--- config.mk ---
export PLATFORM = asap7
export DESIGN_NAME = datapath_multiciclo
export DESIGN_NICKNAME = d
export VERILOG_FILES = /design/src/rtl/mc_pkg.sv /design/src/rtl/mc_regfile.sv /design/src/rtl/datapath_multiciclo.sv
export SDC_FILE = /design/constraint.sdc
export NUM_CORES = 2
export LEC_CHECK = 0
export BUFFER_PORTS_ARGS = -buffer_cell BUFx2_ASAP7_75t_R
export CAP_MARGIN = 15
export CORE_ASPECT_RATIO = 0.6
export CORE_MARGIN = 2
export CORE_UTILIZATION = 65
export CORNER = BC
export CTS_CLUSTER_SIZE = 8
export DETAILED_ROUTE_END_ITERATION = 10
export PLACE_DENSITY = 0.83
export SLEW_MARGIN = 5
export SYNTH_ARGS = -nofsm -noshare
export SYNTH_HDL_FRONTEND = slang
export SYNTH_SLANG_ARGS = --single-unit
--- constraint.sdc ---
# times in ps, capacitances in fF
create_clock -name CLK -period 760 [get_ports CLK]
set_input_delay 152 -clock CLK [delete_from_list [all_inputs] [get_ports CLK]]
set_output_delay 152 -clock CLK [all_outputs]
set_load 2 [all_outputs]
--- src/rtl/mc_pkg.sv ---
// Shared definitions for the multi-cycle MIPS datapath: opcodes, functs,
// FSM states, ALU control codes and small decode helpers.
package mc_pkg;

  // Primary opcodes (IR[31:26])
  localparam logic [5:0] OP_R    = 6'h00;
  localparam logic [5:0] OP_J    = 6'h02;
  localparam logic [5:0] OP_BEQ  = 6'h04;
  localparam logic [5:0] OP_BNE  = 6'h05;
  localparam logic [5:0] OP_ADDI = 6'h08;
  localparam logic [5:0] OP_LW   = 6'h23;
  localparam logic [5:0] OP_SW   = 6'h2B;

  // R-type funct codes (IR[5:0])
  localparam logic [5:0] FN_NOP = 6'h00;
  localparam logic [5:0] FN_ADD = 6'h20;
  localparam logic [5:0] FN_SUB = 6'h22;
  localparam logic [5:0] FN_AND = 6'h24;
  localparam logic [5:0] FN_OR  = 6'h25;
  localparam logic [5:0] FN_SLT = 6'h2A;

  // Instruction sequencing states
  typedef enum logic [2:0] {
    FETCH  = 3'd0,
    DECODE = 3'd1,
    EXEC   = 3'd2,
    MEM    = 3'd3,
    WB     = 3'd4,
    HALT   = 3'd5
  } state_e;

  // ALU control codes
  typedef enum logic [3:0] {
    ALU_AND = 4'h0,
    ALU_OR  = 4'h1,
    ALU_ADD = 4'h2,
    ALU_SUB = 4'h6,
    ALU_SLT = 4'h7
  } alu_ctrl_e;

  // Sign-extend a 16-bit immediate to 32 bits
  function automatic logic [31:0] sext16(input logic [15:0] imm);
    return {{16{imm[15]}}, imm};
  endfunction

  // True for the R-type functs this core implements (NOP included)
  function automatic logic funct_legal(input logic [5:0] funct);
    return (funct == FN_NOP) || (funct == FN_ADD) || (funct == FN_SUB) ||
           (funct == FN_AND) || (funct == FN_OR)  || (funct == FN_SLT);
  endfunction

endpackage

--- src/rtl/mc_regfile.sv ---
// 32x32 register file: two asynchronous read ports, one synchronous write
// port, asynchronous active-low clear. r0 reads as zero and ignores writes.
module mc_regfile
  import mc_pkg::*;
(
  input  logic        CLK,
  input  logic        RST_N,
  input  logic [4:0]  raddr_a_i,
  input  logic [4:0]  raddr_b_i,
  output logic [31:0] rdata_a_o,
  output logic [31:0] rdata_b_o,
  input  logic        we_i,
  input  logic [4:0]  waddr_i,
  input  logic [31:0] wdata_i
);

  logic [31:0] regs_q [32];

  // Register array: cleared on reset, written on a WB cycle unless target is r0
  always_ff @(posedge CLK or negedge RST_N) begin
    // NOTE: resetting a storage array maps it onto flops instead of a RAM
    // macro; done on purpose because software relies on every register
    // starting at zero after reset.
    if (!RST_N) begin
      for (int i = 0; i < 32; i++) begin
        regs_q[i] <= '0;
      end
    end else if (we_i && (waddr_i != 5'd0)) begin
      regs_q[waddr_i] <= wdata_i;
    end
  end

  // Asynchronous reads with r0 forced to zero
  always_comb begin
    rdata_a_o = (raddr_a_i == 5'd0) ? 32'd0 : regs_q[raddr_a_i];
    rdata_b_o = (raddr_b_i == 5'd0) ? 32'd0 : regs_q[raddr_b_i];
  end

endmodule

--- src/rtl/datapath_multiciclo.sv ---
// Multi-cycle MIPS datapath: FETCH/DECODE/EXEC/MEM/WB sequenced by one FSM,
// sharing a single instruction/data memory port with a req/ready handshake.
// Optional build macro BNE_EN adds the bne instruction; without it the bne
// opcode is treated as illegal and halts the core.
module datapath_multiciclo
  import mc_pkg::*;
#(
  parameter logic [31:0] RESET_PC = 32'h0000_0000,
  parameter int          ADDR_W   = 32
) (
  input  logic              CLK,
  input  logic              RST_N,
  output logic              mem_req,
  output logic              mem_we,
  output logic [ADDR_W-1:0] mem_addr,
  output logic [31:0]       mem_wdata,
  input  logic [31:0]       mem_rdata,
  input  logic              mem_ready,
  output logic [31:0]       tr_salida_final,
  output logic              wb_valid,
  output logic              illegal
);

  // Architectural and inter-stage registers
  state_e      state_q, state_d;
  logic [31:0] pc_q, pc_d;
  logic [31:0] ir_q, ir_d;
  logic [31:0] a_q, a_d;
  logic [31:0] b_q, b_d;
  logic [31:0] aluout_q, aluout_d;
  logic [31:0] mdr_q, mdr_d;
  logic [31:0] target_q, target_d;
  logic [31:0] tr_q, tr_d;
  logic        wb_valid_q, wb_valid_d;
  logic        illegal_q, illegal_d;

  // Instruction fields
  logic [5:0]  opcode;
  logic [4:0]  rs, rt, rd;
  logic [5:0]  funct;
  logic [15:0] imm;
  logic [31:0] imm_sext;

  assign opcode   = ir_q[31:26];
  assign rs       = ir_q[25:21];
  assign rt       = ir_q[20:16];
  assign rd       = ir_q[15:11];
  assign funct    = ir_q[5:0];
  assign imm      = ir_q[15:0];
  assign imm_sext = sext16(imm);

  // Register file hookup: writes happen only in WB
  logic [31:0] rf_rdata_a, rf_rdata_b;
  logic        rf_we;
  logic [4:0]  rf_waddr;
  logic [31:0] rf_wdata;

  assign rf_we    = (state_q == WB);
  assign rf_waddr = (opcode == OP_R) ? rd : rt;
  assign rf_wdata = (opcode == OP_LW) ? mdr_q : aluout_q;

  mc_regfile u_regfile (
    .CLK       (CLK),
    .RST_N     (RST_N),
    .raddr_a_i (rs),
    .raddr_b_i (rt),
    .rdata_a_o (rf_rdata_a),
    .rdata_b_o (rf_rdata_b),
    .we_i      (rf_we),
    .waddr_i   (rf_waddr),
    .wdata_i   (rf_wdata)
  );

  // Opcode legality check used in DECODE
  logic op_legal;
  always_comb begin
    op_legal = 1'b0;
    case (opcode)
      OP_R:                               op_legal = funct_legal(funct);
      OP_ADDI, OP_LW, OP_SW, OP_BEQ, OP_J: op_legal = 1'b1;
`ifdef BNE_EN
      OP_BNE:                             op_legal = 1'b1;
`endif
      default:                            op_legal = 1'b0;
    endcase
  end

  // ALU: R-type uses B and the funct-selected op; addi/lw/sw add the immediate
  alu_ctrl_e   alu_ctrl;
  logic [31:0] alu_b;
  logic [31:0] alu_result;
  always_comb begin
    alu_ctrl = ALU_ADD;
    alu_b    = imm_sext;
    if (opcode == OP_R) begin
      alu_b = b_q;
      case (funct)
        FN_SUB:  alu_ctrl = ALU_SUB;
        FN_AND:  alu_ctrl = ALU_AND;
        FN_OR:   alu_ctrl = ALU_OR;
        FN_SLT:  alu_ctrl = ALU_SLT;
        default: alu_ctrl = ALU_ADD;
      endcase
    end
    case (alu_ctrl)
      ALU_SUB: alu_result = a_q - alu_b;
      ALU_AND: alu_result = a_q & alu_b;
      ALU_OR:  alu_result = a_q | alu_b;
      ALU_SLT: alu_result = {31'd0, ($signed(a_q) < $signed(alu_b))};
      default: alu_result = a_q + alu_b;
    endcase
  end

  // Memory port request from the FSM, before the reset gate
  logic        req_raw, we_raw;
  logic [31:0] addr_full;

  // Next-state and datapath control for every stage
  always_comb begin
    // NOTE: combinational blocks use blocking assignments, and every signal
    // gets a default first so no path can leave one unassigned (latch).
    state_d    = state_q;
    pc_d       = pc_q;
    ir_d       = ir_q;
    a_d        = a_q;
    b_d        = b_q;
    aluout_d   = aluout_q;
    mdr_d      = mdr_q;
    target_d   = target_q;
    tr_d       = tr_q;
    wb_valid_d = 1'b0;
    illegal_d  = illegal_q;
    req_raw    = 1'b0;
    we_raw     = 1'b0;
    addr_full  = pc_q;

    case (state_q)
      FETCH: begin
        req_raw = 1'b1;
        if (mem_ready) begin
          ir_d    = mem_rdata;
          pc_d    = pc_q + 32'd4;
          state_d = DECODE;
        end
      end

      DECODE: begin
        a_d      = rf_rdata_a;
        b_d      = rf_rdata_b;
        target_d = pc_q + (imm_sext << 2);
        if (!op_legal) begin
          illegal_d = 1'b1;
          state_d   = HALT;
        end else if (opcode == OP_J) begin
          pc_d    = {pc_q[31:28], ir_q[25:0], 2'b00};
          state_d = FETCH;
        end else begin
          state_d = EXEC;
        end
      end

      EXEC: begin
        case (opcode)
          OP_R: begin
            if (funct == FN_NOP) begin
              state_d = FETCH;
            end else begin
              aluout_d = alu_result;
              state_d  = WB;
            end
          end
          OP_ADDI: begin
            aluout_d = alu_result;
            state_d  = WB;
          end
          OP_LW, OP_SW: begin
            aluout_d = alu_result;
            state_d  = MEM;
          end
          OP_BEQ: begin
            if (a_q == b_q) pc_d = target_q;
            state_d = FETCH;
          end
`ifdef BNE_EN
          OP_BNE: begin
            if (a_q != b_q) pc_d = target_q;
            state_d = FETCH;
          end
`endif
          default: state_d = HALT;  // unreachable: DECODE filtered it
        endcase
      end

      MEM: begin
        req_raw   = 1'b1;
        we_raw    = (opcode == OP_SW);
        addr_full = aluout_q;
        if (mem_ready) begin
          if (opcode == OP_SW) begin
            state_d = FETCH;
          end else begin
            mdr_d   = mem_rdata;
            state_d = WB;
          end
        end
      end

      WB: begin
        tr_d       = rf_wdata;
        wb_valid_d = 1'b1;
        state_d    = FETCH;
      end

      HALT:    state_d = HALT;
      default: state_d = FETCH;
    endcase
  end

  // State and datapath registers, all cleared asynchronously
  always_ff @(posedge CLK or negedge RST_N) begin
    // NOTE: sequential state uses non-blocking assignments so every flop
    // samples pre-edge values regardless of statement order.
    if (!RST_N) begin
      state_q    <= FETCH;
      pc_q       <= RESET_PC;
      ir_q       <= '0;
      a_q        <= '0;
      b_q        <= '0;
      aluout_q   <= '0;
      mdr_q      <= '0;
      target_q   <= '0;
      tr_q       <= '0;
      wb_valid_q <= 1'b0;
      illegal_q  <= 1'b0;
    end else begin
      state_q    <= state_d;
      pc_q       <= pc_d;
      ir_q       <= ir_d;
      a_q        <= a_d;
      b_q        <= b_d;
      aluout_q   <= aluout_d;
      mdr_q      <= mdr_d;
      target_q   <= target_d;
      tr_q       <= tr_d;
      wb_valid_q <= wb_valid_d;
      illegal_q  <= illegal_d;
    end
  end

  // The reset gate drops the request at once, even mid-access, while the
  // state register is held in FETCH; the aborted access is never retried.
  assign mem_req         = req_raw & RST_N;
  assign mem_we          = we_raw & RST_N;
  assign mem_addr        = addr_full[ADDR_W-1:0];
  assign mem_wdata       = b_q;
  assign tr_salida_final = tr_q;
  assign wb_valid        = wb_valid_q;
  assign illegal         = illegal_q;

endmodule

==> results.yml <==
run_status:
  status: "finished, violations left"
  violations: "slew limit"
place:
  dp.cells: 10300
  port_buffers: 134
  gp_congestion: 0.695
  hpwlAfterDp_um: 22600
worst_hold_path:
  hold_path.class: "reg2reg"
  hold_path_end: "pc_q[1]$_DFFE_PN0P_"
  min_path_cells: 1
  hold_path.startpoint: "target_q[1]$_DFFE_PN0P_"
clocking:
  ctsResizeCount: 0
  clockBufferDepth: 4
  cts_htree_levels: 4
  cts_hold_buf: 0
  clk_pin_slew_ps: 9
  clock_latency_ps: 101
  cts_tree: "done"
  cts_sinks: 1253
  root_buffer: "BUFx16f"
  cts_setup_buffers: 0
  cts-buffers-inserted: 182
job:
  cap_violations: 0
global_routing:
  grt_pass1_vias: 83900
  m4_usage_pct: 11.8
  grt_overflow: 0
  grt_pass1_wl_um: 52600
  grt_use_m2_pct: 43.3
  use_m3_pct: 35.8
  busiest_layer: "M2"
  grt_usage_pct: 19.1
  grt_max_degree: 287
synthesis:
  ys.warnings.count: 1
  syn-instance-count: 9306
  synth_comb_area_leader: "compound AO/OA/AOI/OAI gates"
  synth_flop_cell: "DFFASRHQNx1"
  synth_xor_area_share_pct: 1.62
  synthAdderAreaFrac_pct: 0.917
  yosys.area.top_type: "DFFASRHQNx1"
  synth_compound_area_share_pct: 30.1
  synth_top_area_share_pct: 39.2
  ys_seq_area_share_pct: 39.2
  synthTopCellsByArea: "DFFASRHQNx1 39%, AO21x1 16%, NOR2x1 8.6%, OA211x2 7.2%, BUFx2 5.5%"
  mappedNetlistArea_mm2: 0.00121
  ys_types: 46
  synthSimpleGateAreaFrac_pct: 21.2
  async_flop_share_pct: 100
  synth_seq_cells: 1253
  postSynthAreaPerCell_um2: 0.130
power_and_ir_drop:
  p_leak_uw: 0.739
  ir_worst_vdd_mv: 6.43
  p_per_area_mw_per_mm2: 12900
layout:
  utilization_pct: 71.6
  antenna_cells: 0
  final_common_cell: "AO21x1"
  nFillCells: 8770
  mostFrequentLayoutCells: "2,255 x AO21x1, 1,253 x DFFASRHQNx1, 1,253 x TIEHIx1"
  fin_cells: 10500
  drive_gt1_share_pct: 24.0
  area_growth_pct: 9.15
  nNetsFinal: 10200
sta:
  finalHoldViolCount: 0
  slew_headroom_pct: -33.0
  skew_ps: 13.3
  setup_viol: 0
  slew_violations: 133
  fin_crit_sh_pct: 80.2
  setup_tns_ps: 0
  timing.fmax_ghz: 1.64
  rsz0062_at_grt: "no"
  layout_min_cycle_time_ps: 609
  worst_slew_pin_slew_ps: 425
drt:
  routed_wl_um: 37000
  wl_per_cell_um: 3.53
  via_per_inst: 9.43
  vias: 99000
  drc: 0
  dr.first_iter.drc_count: 3830
  drtPass1Iterations: 6
  ant_nets: 0
die:
  fp.dieArea_mm2: 0.00224
  chipWidth_um: 59.7
  rows: 123
  start_util_pct: 65.6
  io_pins: 135
  core_area_mm2: 0.00185
  die_h_um: 37.4
worst_setup_path:
  critPathKind: "reg2reg"
  cp.required_ps: 840
  r2r_slack_ps: 151
  crit_path_end_kind: "flip-flop"
  crit_fanout: 36
  r2r_end: "aluout_q[31]$_DFFE_PN0P_"
  reg2regPathDepth: 15
  cp_data_arrival_time_ps: 690
  start_kind: "flip-flop"
  reg2reg_from: "ir_q[28]$_DFFE_PN0P_"
  cp-startpoint: "ir_q[28]$_DFFE_PN0P_"
==> metal layers <==
layer / share of wire, % / vias to the layer above / wire length, µm
M5: 3.2 / 153 / 1200
M1: - / 32400 / -
M7: 0.024 / - / 9
M3: 45 / 12700 / 16600
M6: 0.34 / 6 / 125
M2: 27 / 52400 / 9840
M4: 25 / 1381 / 9280
==> power breakdown <==
group / switching [µW] / internal [µW]
Sequential: 684 / 2280
Combinational: 5000 / 4780
Clock: 1170 / 3130
Total: 6860 / 10200
==> cell families after synthesis <==
kind of cell,after synthesis
xor gates and xnor gates,122
DFF,1253
buffers and inverters,1304
adders and majority gates,83
other,1
AOI/OAI and AO/OA,3643
and+or+nand+nor,2900
==> through the flow <==
step / setup slack, ps / hold WS [ps] / total power, µW / instance area [µm²]
2_1_floorplan: 315 / 35.9 / 10900 / 1270
3_3_place_gp: 189 / 37.6 / 12200 / 1230
3_5_place_dp: 183 / 38.2 / 12400 / 1240
4_1_cts: 173 / 38.5 / 16700 / 1320
5_1_grt: 149 / 39.3 / 17200 / 1320
6_report: 151 / 38.5 / 17100 / 1320
==> area by class of cell <==
type / count / area (µm²) / share of cell area [%]
Tap cell: 371 / 10.8 / 0.819
Inverter: 377 / 16.7 / 1.26
Timing Repair Buffer: 302 / 33.0 / 2.49
Multi-Input combinational cell: 6748 / 651 / 49.3
Tie cell: 1253 / 54.8 / 4.15
Sequential cell: 1253 / 475 / 35.9
Clock inverter: 4 / 1.69 / 0.128
Clock buffer: 184 / 78.3 / 5.92
==> how the worst max path moves through the flow <==
stage / endpoint / slack, ps / depth (start not counted)
floorplan: aluout_q[31]$_DFFE_PN0P_ / 315 / 17
global placement: aluout_q[31]$_DFFE_PN0P_ / 189 / 15
detailed placement: aluout_q[31]$_DFFE_PN0P_ / 183 / 15
CTS: aluout_q[31]$_DFFE_PN0P_ / 173 / 15
global route: aluout_q[31]$_DFFE_PN0P_ / 149 / 15
finish: aluout_q[31]$_DFFE_PN0P_ / 151 / 15
==> flip-flops by register name (all words and copies together), names as in the netlist <==
register,cells
a_q,32
aluout_q,32
illegal,1
ir_q,32
mdr_q,32
mem_wdata,32
pc_q,32
state_q,3
target_q,32
tr_salida_final,32
u_regfile.regs_q,992
wb_valid,1
==> synthesized netlist by cell type (6+ instances only) <==
library cell	n
AND2x2	558
AND3x1	98
AND4x1	26
AND5x1	6
AO21x1	2256
AO221x1	15
AO22x1	9
AO32x1	14
AOI21x1	156
AOI22x1	10
BUFx2	915
DFFASRHQNx1	1253
INVx1	377
MAJx2	80
NAND2x1	452
NAND3x1	11
NOR2x1	1195
OA211x2	749
OA21x2	166
OA222x2	23
OA22x2	24
OA31x2	6
OAI21x1	122
OAI22x1	77
OR2x2	189
OR3x1	285
OR4x1	55
OR5x1	19
XNOR2x2	70
XOR2x2	52
==> critical path: stages (launching register included) <==
cell,delay [ps]
DFFASRHQNx1,64
NAND3x1,110
OA21x2,65
AO21x1,41
XNOR2x2,38
OR2x2,22
OR3x1,24
OR4x1,33
OR3x1,22
OA211x2,28
MAJx2,23
FAx1,37
INVx1,13
OA222x2,26
AND4x1,25
AOI21x1,8
Power figures use the tool's default switching activity.
